[config.mk]
export PLATFORM = ihp-sg13g2
export DESIGN_NAME = vec_mem_sequencer
export DESIGN_NICKNAME = d
export VERILOG_FILES = /design/src/rtl/vec_mem_sequencer.sv
export SDC_FILE = /design/constraint.sdc
export NUM_CORES = 1
export LEC_CHECK = 0
export ABC_AREA = 1
export ABC_CLOCK_PERIOD_IN_PS = 1320
export BUFFER_PORTS_ARGS = -buffer_cell sg13g2_buf_2
export CORE_MARGIN = 24
export CORE_UTILIZATION = 51
export DETAILED_ROUTE_END_ITERATION = 6
export GPL_TIMING_DRIVEN = 0
export PLACE_DENSITY = 0.8
export SETUP_SLACK_MARGIN = 0.1
export SYNTH_ARGS = -nofsm -noshare
export SYNTH_HDL_FRONTEND = slang
export SYNTH_SLANG_ARGS = --single-unit
[constraint.sdc]
create_clock -name clk -period 1.32 [get_ports clk]
set_input_delay 0.066 -clock clk [delete_from_list [all_inputs] [get_ports clk]]
set_output_delay 0.066 -clock clk [all_outputs]
set_load 0.05 [all_outputs]
[src/rtl/vec_mem_sequencer.sv]
// vec_mem_sequencer: arbitrates one byte-wide memory between pipe and host, serializing vector load/store into per-lane accesses (VEC_MEM_SEQ_ROUND_ROBIN_EN selects round-robin arbitration)
module vec_mem_sequencer #(
  parameter int vecSize = 4,
  parameter int registerSize = 8
) (
  input  logic                                  clk,
  input  logic                                  reset,
  input  logic                                  pipe_req,
  input  logic                                  pipe_we,
  input  logic [registerSize-1:0]               pipe_addr,
  input  logic [vecSize-1:0][registerSize-1:0]  pipe_wdata,
  output logic                                  pipe_gnt,
  output logic                                  pipe_done,
  input  logic                                  host_req,
  input  logic                                  host_we,
  input  logic [registerSize-1:0]               host_addr,
  input  logic [vecSize-1:0][registerSize-1:0]  host_wdata,
  output logic                                  host_gnt,
  output logic                                  host_done,
  output logic [vecSize-1:0][registerSize-1:0]  rdata,
  output logic                                  busy,
  output logic                                  mem_we,
  output logic [registerSize-1:0]               mem_addr,
  output logic [registerSize-1:0]               mem_wdata,
  input  logic [registerSize-1:0]               mem_rdata
);
  localparam int LW = vecSize > 1 ? $clog2(vecSize) : 1;
  localparam logic [LW-1:0] LAST_LANE = LW'(vecSize - 1);
  typedef enum logic [1:0] {IDLE, ACCESS, DRAIN, DONE} state_t;
  state_t state_q, state_d;
  logic [LW-1:0] lane_q, lane_d;
  logic we_q, we_d, host_q, host_d, pick_host, acc;
  logic [registerSize-1:0] addr_q, addr_d;
  logic [vecSize-1:0][registerSize-1:0] wdata_q, wdata_d, rdata_q, rdata_d;
`ifdef VEC_MEM_SEQ_ROUND_ROBIN_EN
  logic last_q, last_d;
  assign pick_host = host_req & (~pipe_req | ~last_q);
  assign last_d = (state_q == IDLE && (pipe_req || host_req)) ? pick_host : last_q;
  always_ff @(posedge clk or negedge reset)
    if (!reset) last_q <= 1'b1;
    else last_q <= last_d;
`else
  assign pick_host = host_req & ~pipe_req;
`endif
  always_comb begin
    state_d = state_q;
    lane_d = lane_q;
    we_d = we_q;
    host_d = host_q;
    addr_d = addr_q;
    wdata_d = wdata_q;
    rdata_d = rdata_q;
    case (state_q)
      IDLE: if (pipe_req || host_req) begin
        state_d = ACCESS;
        lane_d = '0;
        host_d = pick_host;
        we_d = pick_host ? host_we : pipe_we;
        addr_d = pick_host ? host_addr : pipe_addr;
        wdata_d = pick_host ? host_wdata : pipe_wdata;
      end
      ACCESS: begin
        if (!we_q && lane_q != '0) rdata_d[lane_q - LW'(1)] = mem_rdata;
        if (lane_q == LAST_LANE) state_d = we_q ? DONE : DRAIN;
        else lane_d = lane_q + LW'(1);
      end
      DRAIN: begin
        rdata_d[vecSize-1] = mem_rdata;
        state_d = DONE;
      end
      default: state_d = IDLE;
    endcase
  end
  always_ff @(posedge clk or negedge reset)
    if (!reset) begin
      state_q <= IDLE;
      lane_q <= '0;
      we_q <= 1'b0;
      host_q <= 1'b0;
      addr_q <= '0;
      wdata_q <= '0;
      rdata_q <= '0;
    end else begin
      state_q <= state_d;
      lane_q <= lane_d;
      we_q <= we_d;
      host_q <= host_d;
      addr_q <= addr_d;
      wdata_q <= wdata_d;
      rdata_q <= rdata_d;
    end
  assign acc = state_q == ACCESS;
  assign mem_we = acc & we_q;
  assign mem_addr = acc ? addr_q + registerSize'(lane_q) : '0;
  assign mem_wdata = acc ? wdata_q[lane_q] : '0;
  assign busy = state_q != IDLE;
  assign pipe_gnt = busy & ~host_q;
  assign host_gnt = busy & host_q;
  assign pipe_done = (state_q == DONE) & ~host_q;
  assign host_done = (state_q == DONE) & host_q;
  assign rdata = rdata_q;
endmodule
==> results by group, run 1 <==
Timing
  • Period utilisation layout: 1.26
  • Fmax: ~600 MHz
  • Final Hold Fails: 0
  • Final setup viols: 17
  • Final worst slack: -0.338 ns
  • Max-fanout violation count: 1
  • Tmin final: between 1.5 and 2 ns
  • Worst slew pin tran: 0.284 ns
  • Setup TNS: -3.93 ns
  • Clock Skew: between 0.006 and 0.007 ns
  • Slew headroom: 0.887
  • Unrepaired setup endpoints after global routing: yes
  • Max-slew violations: 0

Route
  • ANT nets after route: 0
  • Initial DRC count: roughly 680
  • DRT Wirelength: ~30 mm
  • Routed length per instance: 38.1 um
  • DRC: 0
  • Vias: 5371
  • First-pass DRT Iterations: 5
  • Vias per cell: 6.92

Worst setup path
  • Crit path top cell by count: buf_8
  • Critical path data required time: 1.25 ns
  • Slowest cell on crit path: dfrbpq_1
  • Worst reg-to-reg setup slack: -0.01 ns
  • Reg2reg path depth: 13
  • WP data arrival: 1.59 ns
  • CP Max Fanout: 2
  • Setup crit start kind: register
  • Worst Path Buf+Inv: 4
  • FF-to-FF End: rdata[9]
  • CP endpoint kind: primary output
  • Worst-path cell chain: buf_8 -> nand2_2 -> o21ai_1 -> nand3_1 -> buf_1 -> inv_1 -> nor2_1 -> nor3_2 -> buf_8
  • Reg2reg start: lane_q[0]
  • Largest stage delay on the critical path: 0.22 ns
  • Critical path's top delay family: buffers and inverters
  • Crit Path Category: register to primary output

Global routing
  • First-pass GRT wire length: between 30 and 40 mm
  • Vias in the first global route: 4710
  • Antenna violations before repair: 0
  • Gr usage total: 0.125
  • Gr ovfl total: 0
  • Largest net degree at the start of global routing: 17

Floorplan
  • Die Y: ~160 um
  • Die ar.: 26900 um^2
  • Core Box Area: 13100 um^2
  • Tapcell Cnt: 0
  • Row cnt: 30
  • Starting density of the core: 0.524
  • Die Span X: 164 um
  • IO Pins: 148

Clock network
  • TritonCTS clock tree: built
  • Total CTS buffers: 17
  • Clk Latency, worst-skew pair: 0.34 ns
  • Sink Count: between 70 and 80
  • CTS root buffer: buf_4
  • Clock-pin slew on the worst setup and hold paths: 0.04 ns
  • CTS Buffer Depth: 2
  • Max H-tree Level: 4

Power and ir drop
  • Seq pwr share: 0.379
  • Clock Power Share: 0.116
  • Pwr per Cell Area: about 1200 nW/um^2
  • Power share of the combinational group: 0.505
  • Worst VDD drop: between 20000 and 30000 uV
  • Leakage power total: 244 nW
  • Cell-internal power: 8.56 mW
  • Switching share of power: 0.386
  • Net Sw Power: 5.39 mW

Cells and area
  • Layout area overhead: 69.9%
  • Multi-input gate area: 2620 um^2
  • Number of fillers in the final layout: 324
  • Most common cell after layout, fill and taps aside: buf_2
  • NumNets Final: 870
  • Sequential Area: 3820 um^2
  • Diodes inserted: 0
  • Most frequent cells in the layout: 146 x buf_2, 92 x dlygate4sd3_1, 78 x nand2_1
  • Share of cells above drive strength 1: 0.340

Hold path
  • Hold Path Class: input port to async pin

Synth
  • Mean Syn Cell Area: 15.4 um^2
  • Largest family of logic cells by synthesized area: compound AO/OA/AOI/OAI gates
  • Register area share after synthesis: 0.556
  • Mapped Cells: roughly 450
  • Syn_nets: 541
  • Post-synthesis simple-gate area fraction: 0.141
  • Post-synthesis compound-gate area fraction: 0.213
  • XOR/XNOR share of the synthesized area: 0
  • Post-Syn Area: roughly 7000 um^2
  • FF+latch count, synth: 78
  • Unique masters post-synth: 22
  • Post-synthesis mux area share: 0
  • Yosys warns: 1

Outcome
  • Failing checks: max-fanout violations, negative setup slack
  • Outcome: complete, but fails checks

Placement
  • Pre-CTS setup slack: -0.165 ns
  • Detailed placer's ending HPWL: ~15 mm
  • Global placer's final weighted congestion: about 0.57
  • Port bufs: 147

Flow run
  • Max_cap viols: 0
-- cell type report --
cell class,count,share of cell area
timing repair buffer,310,0.341
buffer,31,0.0414
clock buffer,17,0.0335
sequential,78,0.327
clock inverter,2,0.000931
inverter,63,0.0317
multi-input combinational,275,0.224
-- registers in the layout, indices dropped and copies added, names as in the netlist --
| name | flops |
|---|---|
| lane_q | 2 |
| rdata | 32 |
| addr_q | 8 |
| state_q | 2 |
| host_q | 1 |
| wdata_q | 32 |
| we_q | 1 |
-- worst max path at each step --
stage                from          end  slack (ns)  cells past startpoint
2_1_floorplan   lane_q[0]  mem_addr[6]        0.10                      7
3_3_place_gp    lane_q[0]  mem_addr[7]       0.009                      9
3_5_place_dp   state_q[0]     rdata[0]       -0.17                      9
4_1_cts         lane_q[0]  mem_addr[7]       -0.23                      9
5_1_grt         lane_q[0]  mem_addr[6]       -0.44                      8
6_report        lane_q[0]  mem_addr[4]       -0.34                      9
-- power by group through the flow --
stage / combinational, mW / clock [mW] / sequential (mW)
after floorplan: 2.36 / 0 / 5.86
after global placement: 4.43 / 0 / 5.13
after detailed placement: 4.67 / 0 / 5.17
after CTS: 5.67 / 1.54 / 5.16
after global routing: 7.36 / 1.71 / 5.35
final: 7.04 / 1.62 / 5.28
-- repair_timing --
item,in CTS,in global routing
hold endpoints to repair,74,0
pin swaps,15,27
endpoints found under the setup margin,78,61
setup buffers,16,16
hold buffers,92,0
gates resized for setup,80,80
-- synthesized netlist by cell type --
cell type / n / area, um^2
buf_2: 13 / 118
buf_8: 1 / 23.6
inv_2: 1 / 7.26
nand2_1: 81 / 588
nand2b_1: 2 / 18.1
nand3b_1: 1 / 12.7
nor3_1: 5 / 45.4
inv_1: 62 / 337
o21ai_1: 46 / 417
nor2b_1: 1 / 9.07
nor2b_2: 1 / 12.7
buf_4: 1 / 14.5
nor3_2: 1 / 16.3
a221oi_1: 8 / 116
nor2_2: 1 / 10.9
a22oi_1: 41 / 445
nand2_2: 2 / 21.8
nand3_1: 7 / 63.5
buf_1: 16 / 116
a21oi_1: 54 / 490
dfrbpq_1: 78 / 3820
nor2_1: 24 / 174
-- metrics by stage --
step	hold WS [ns]	cells	utilization	power (mW)	cell area (um^2)
6_report	0.0630	776	0.891	13.9	11700
5_1_grt	0.0311	776	0.891	14.4	11700
4_1_cts	0.00629	760	0.835	12.4	10900
3_5_place_dp	0.243	633	0.649	9.84	8510
3_3_place_gp	0.241	594	0.627	9.56	8230
2_1_floorplan	0.163	447	-	8.22	6890
-- logic make-up (layout without fill, tap and decap cells) --
| group | Yosys count | after routing |
|---|---|---|
| compound gates | 149 | 149 |
| buf+inv | 94 | 423 |
| flops | 78 | 78 |
| simple gates | 126 | 126 |
-- metal layers --
metal / share of wire / GRT usage / wire length (um)
Metal2: 0.49 / 0.345 / 14400
Metal3: 0.36 / 0.159 / 10600
Metal4: 0.15 / 0.0224 / 4560
Metal5: 0.00027 / 0 / 8
(Power assumes the default switching activity.)
==> inputs of run 2 (changes only) <==
--- a/config.mk
+++ b/config.mk
@@ -6,7 +6,6 @@
 export NUM_CORES = 1
 export LEC_CHECK = 0
 export ABC_AREA = 1
-export ABC_CLOCK_PERIOD_IN_PS = 1320
 export BUFFER_PORTS_ARGS = -buffer_cell sg13g2_buf_2
 export CORE_MARGIN = 24
 export CORE_UTILIZATION = 51
==> constraint.sdc (replaced) <==
create_clock -name clk -period 1.7 [get_ports clk]
set_input_delay 0.085 -clock clk [delete_from_list [all_inputs] [get_ports clk]]
set_output_delay 0.085 -clock clk [all_outputs]
set_load 0.05 [all_outputs]
==> run 2 against run 1 <==
Compared with the run above: final area down 9.8%; largest power group unchanged; first-iteration DRC count down 34%; total power fell by 33%; critical path type unchanged; wire length decreased by 24%; global-route usage fell by 1.4 points; critical path depth stayed put; the run ends with max-fanout violations unresolved; clock power down 26%; highest routed layer unchanged; hold slack got worse by 0.043 ns; cell count decreased by 3.9%; core utilization shrank 8.7 points; clock-buffer cell count stayed put; combinational power shrank 41%.
==> results by group, run 2 (synthesis gave the netlist of run 1 again) <==
Route
  • ANT nets after route: 0
  • Initial DRC count: 445
  • DRT Wirelength: 22.5 mm
  • Routed length per instance: 30.2 um
  • First-pass DRT Iterations: 4
  • WL Metal3: 8.55 mm
  • Vias: between 4000 and 5000
  • Vias per cell: 6.21
  • DR WL Metal4: 1.87 mm
  • DRC: 0
  • Wire length on Metal2: 12.1 mm

Worst setup path
  • Setup crit start kind: register
  • Worst reg-to-reg setup slack: 0.19 ns
  • Critical path data required time: 1.62 ns
  • CP endpoint kind: primary output
  • Reg2reg path depth: 9
  • CP Max Fanout: 8
  • Reg2reg start: state_q[1]
  • Worst Path Buf+Inv: 2
  • Critical path's top delay family: simple AND/OR/NAND/NOR gates
  • Worst-path cell chain: buf_8 -> nor2_2 -> o21ai_1 -> nand3_1 -> nor3_2 -> nand2_2 -> nand2_2 -> nor2b_2 -> buf_8
  • Slowest cell on crit path: dfrbpq_1
  • Largest stage delay on the critical path: 0.19 ns
  • FF-to-FF End: wdata_q[24]
  • Crit Path Category: register to primary output
  • WP data arrival: 1.46 ns

Cells and area
  • NumNets Final: 840
  • Diodes inserted: 0
  • Most frequent cells in the layout: 158 x buf_2, 87 x dlygate4sd3_1, 80 x nand2_1
  • Post-layout util: 0.804
  • Most common cell after layout, fill and taps aside: buf_2
  • Design Area, Final: roughly 11000 um^2
  • Layout area overhead: 53.3%
  • Share of cells above drive strength 1: 0.273
  • Non-filler instance count after layout: 746

Floorplan
  • Core Box Area: 13100 um^2
  • Die Y: 164 um
  • Die Span X: 164 um
  • Row cnt: 30
  • Die ar.: 26900 um^2
  • Tapcell Cnt: 0
  • Starting density of the core: 0.524
  • IO Pins: 148

Timing
  • Clock Skew: 0.00443 ns
  • Max-slew violations: 0
  • Fmax: 648 MHz
  • Setup TNS: 0 ns
  • Tmin final: 1.54 ns
  • Unrepaired setup endpoints after global routing: yes
  • Period utilisation layout: 0.907
  • Worst slew pin tran: about 0.26 ns
  • Final Hold Slack: 0.0196 ns
  • Max-fanout violation count: 1
  • Slew headroom: 0.897
  • Final setup viols: 0
  • Final Hold Fails: 0
  • Final worst slack: 0.158 ns

Clock network
  • Clk Latency, worst-skew pair: approximately 0.33 ns
  • Total CTS buffers: 17
  • Clock-pin slew on the worst setup and hold paths: 0.03 ns
  • CTS Buffer Depth: 2
  • Sink Count: 78
  • Max H-tree Level: 4
  • TritonCTS clock tree: built
  • CTS root buffer: buf_4

Placement
  • Global placer's final weighted congestion: a little under 0.6
  • Dpl cells: 632
  • Pre-CTS setup slack: around 0.23 ns
  • Detailed placer's ending HPWL: 15.4 mm
  • DP Area: 8490 um^2
  • Port bufs: 147

Global routing
  • Gr usage total: 0.111
  • Antenna violations before repair: 0
  • Vias in the first global route: 4401
  • Gr ovfl total: 0
  • Largest net degree at the start of global routing: 17
  • First-pass GRT wire length: 32.9 mm

Power and ir drop
  • Worst VDD drop: 25300 uV
  • Power Total: 9.40 mW
  • Leakage power total: 270 nW
  • Pwr per Cell Area: approximately 890 nW/um^2

Hold path
  • Hold Path Class: input port to register
  • Hold Path Sink: state_q[0]
  • Hold path cells: 3
  • Hold Startpoint: host_req

Flow run
  • Max_cap viols: 0

Outcome
  • Outcome: complete, but fails checks
  • Failing checks: max-fanout violations
==> run 2: cell types whose count changed in the layout (fill, tap and decap cells not counted), moves of 8 or more <==
cell / delta
a21oi_1: +16
a21oi_2: -16
buf_16: -8
buf_2: +12
buf_8: -24
nor2_1: +9
nor2_2: -9
==> run 2: worst min-delay path: cells and delay by family <==
family                 cells  cell delay, ns
AO/OA/AOI/OAI              1            0.10
buffers and inverters      1            0.06
AND/OR/NAND/NOR            1            0.04
==> run 2: worst max path at each step <==
stage,end,startpoint,depth (start not counted)
after floorplan,mem_addr[5],lane_q[0],7
after global placement,mem_wdata[1],lane_q[0],7
after detailed placement,wdata_q[16],state_q[1],10
after CTS,mem_wdata[4],lane_q[0],8
after global routing,mem_addr[7],lane_q[0],9
final,mem_addr[7],lane_q[1],9
==> run 2: routing by layer <==
layer	up-vias	track usage	part of all wire
Metal1	2154	-	-
Metal2	2178	0.311	0.54
Metal3	297	0.149	0.38
Metal4	4	0.00595	0.083
Metal5	-	0	0.00027
==> run 2: repair_timing <==
item | in CTS | in global routing
cloned | 0 | 0
setup buffers | 5 | 3
resized for setup | 6 | 27
hold endpoints to repair | 55 | 0
setup endpoints to repair | 11 | 35
pin swaps | 6 | 5
hold buffers | 87 | 0
==> run 2: layout make-up <==
cell class	count	area (um^2)
Clock buffer	17	392
Clock inverter	2	10.9
Timing Repair Buffer	280	3210
Inverter	63	347
Buffer	31	281
Fill cell	479	2570
Multi-Input combinational cell	275	2480
Sequential cell	78	3820
==> run 2: power breakdown <==
group,total (mW),switching [mW],internal [mW]
registers,4.02,0.314,3.71
clock network,1.20,0.488,0.712
logic,4.18,2.71,1.47
total,9.40,3.51,5.89
==> inputs of run 3 (changes only) <==
--- a/config.mk
+++ b/config.mk
@@ -10,7 +10,6 @@
 export CORE_MARGIN = 24
 export CORE_UTILIZATION = 51
 export DETAILED_ROUTE_END_ITERATION = 6
-export GPL_TIMING_DRIVEN = 0
 export PLACE_DENSITY = 0.8
 export SETUP_SLACK_MARGIN = 0.1
 export SYNTH_ARGS = -nofsm -noshare
==> run 3 against run 2 <==
Compared with the run above: the flow still finishes with violations (max-fanout violations); critical path depth unchanged; sequential cell count unchanged; combinational power down 4%; critical path type is now register to register; highest routed layer unchanged.
==> results by group, run 3 (synthesis gave the netlist of run 1 again) <==
Cells and area
  • Number of fillers in the final layout: 485
  • NumNets Final: 822
  • Multi-input gate area: ~2500 um^2
  • Sequential Area: ~3800 um^2
  • Share of cells above drive strength 1: 0.254
  • Diodes inserted: 0
  • Layout area overhead: 49.7%
  • Most common cell after layout, fill and taps aside: buf_2
  • Most frequent cells in the layout: 148 x buf_2, 89 x dlygate4sd3_1, 81 x nand2_1
  • Non-filler instance count after layout: around 730

Floorplan
  • Starting density of the core: 0.524
  • IO Pins: between 100 and 150
  • Row cnt: 30
  • Tapcell Cnt: 0
  • Die Y: 164 um
  • Die Span X: ~160 um
  • Die ar.: 26900 um^2
  • Core Box Area: roughly 13000 um^2

Route
  • Initial DRC count: between 400 and 500
  • First-pass DRT Iterations: 5
  • DRC: 0
  • ANT nets after route: 0
  • DRT Wirelength: 21.6 mm
  • Vias per cell: approximately 6.2
  • Vias: 4482
  • Routed length per instance: between 20 and 30 um

Worst setup path
  • Worst Path Buf+Inv: 5
  • CP endpoint kind: register
  • Crit Path Category: register to register
  • Largest stage delay on the critical path: 0.39 ns
  • WP data arrival: 1.76 ns
  • CP Max Fanout: 8
  • Crit path depth: 9
  • Worst-path cell chain: nor2_2 -> inv_1 -> a21oi_1 -> inv_1 -> buf_4 -> buf_1 -> a21oi_1 -> a22oi_1 -> dlygate4sd3_1
  • Critical path's top delay family: buffers and inverters
  • Slowest cell on crit path: dlygate4sd3_1
  • Reg2reg path depth: 9
  • Critical path data required time: 1.91 ns
  • Setup crit start kind: register

Power and ir drop
  • Pwr per Cell Area: 897 nW/um^2
  • Cell-internal power: 5.84 mW
  • Worst VDD drop: 18200 uV
  • Seq pwr share: 0.438
  • Switching share of power: 0.368
  • Leakage power total: 280 nW
  • Clock Power Share: 0.127
  • Net Sw Power: between 3 and 4 mW
  • Power share of the combinational group: 0.435
  • Power Total: approximately 9.2 mW

Clock network
  • Total CTS buffers: 17
  • Max H-tree Level: 4
  • Clock-pin slew on the worst setup and hold paths: 0.03 ns
  • Clk Latency, worst-skew pair: 0.33 ns
  • TritonCTS clock tree: built
  • CTS Buffer Depth: 2
  • Sink Count: a little under 80
  • CTS root buffer: buf_4

Placement
  • Pre-CTS setup slack: 0.388 ns
  • Global placer's final weighted congestion: 0.577
  • Port bufs: 147
  • Detailed placer's ending HPWL: 14.6 mm
  • Dpl cells: 615

Timing
  • Worst slew pin tran: ~0.25 ns
  • Clock Skew: between 0.003 and 0.004 ns
  • Final Hold Slack: 0.0192 ns
  • Final setup viols: 0
  • Unrepaired setup endpoints after global routing: yes
  • Max-slew violations: 0
  • Max-fanout violation count: 1
  • Period utilisation layout: 0.907
  • Slew headroom: 0.899
  • Fmax: approximately 650 MHz
  • Final Hold Fails: 0
  • Setup TNS: 0 ns
  • Tmin final: 1.54 ns
  • Final worst slack: approximately 0.16 ns

Global routing
  • First-pass GRT wire length: 32.0 mm
  • Gr usage total: 0.108
  • Vias in the first global route: around 4400
  • Largest net degree at the start of global routing: 17
  • Antenna violations before repair: 0
  • Gr ovfl total: 0

Outcome
  • Failing checks: max-fanout violations
  • Outcome: complete, but fails checks

Hold path
  • Hold Path Class: input port to register
  • Hold path cells: 3

Flow run
  • Max_cap viols: 0
==> run 3: power by group through the flow <==
stage	Clock, mW	Sequential, mW	Combinational, mW
floorplan	0	4.55	1.82
global placement	0	4.02	3.38
detailed placement	0	4.05	3.47
CTS	1.18	4.03	3.84
global route	1.25	4.12	4.30
finish	1.17	4.05	4.02
==> run 3: final timing paths <==
path	from	end	slack [ns]
max in group asynchronous	reset	wdata_q[10]	0.83
max reg2reg	state_q[1]	wdata_q[2]	0.16
min	mem_rdata[0]	rdata[8]	0.02
min reg2reg	rdata[24]	rdata[24]	0.29
min in group asynchronous	reset	rdata[10]	0.38
max	state_q[1]	wdata_q[2]	0.16
==> run 3: stage by stage <==
step                instance area, um^2   util
CTS                               10200  0.776
detailed placement                 8340  0.636
global placement                   8340  0.636
finish                            10300  0.785
floorplan                          6880      -
global route                      10300  0.785
==> run 3: cell type report <==
cell class                 instances  share of cell area
clock buffer                      17              0.0381
clock inverter                     2             0.00106
inverter                          63              0.0335
multi-input combinational        275               0.238
sequential                        78               0.372
timing repair buffer             293               0.318
==> run 3: worst reg2reg max path, delay by kind of cell (launching register included) <==
kind            cells  stage delay [ns]
simple gates        1             0.11
buf+inv             5             0.80
compound gates      3             0.31
flops               1             0.22
==> run 3: metal layers <==
layer,wire length [um],global-route usage,vias to the layer above
Metal1,-,-,2117
Metal2,11800,0.307,2118
Metal3,8060,0.139,242
Metal4,1750,0.00833,5
Metal5,11,0,-
==> run 3: timing repair <==
action                                  4_1_cts  5_1_grt
endpoints found under the hold margin        55        2
endpoints found under the setup margin        6       23
hold buffers                                 87        2
setup buffers                                 1        4
resized for setup                             3       12
pin swaps                                     1        3
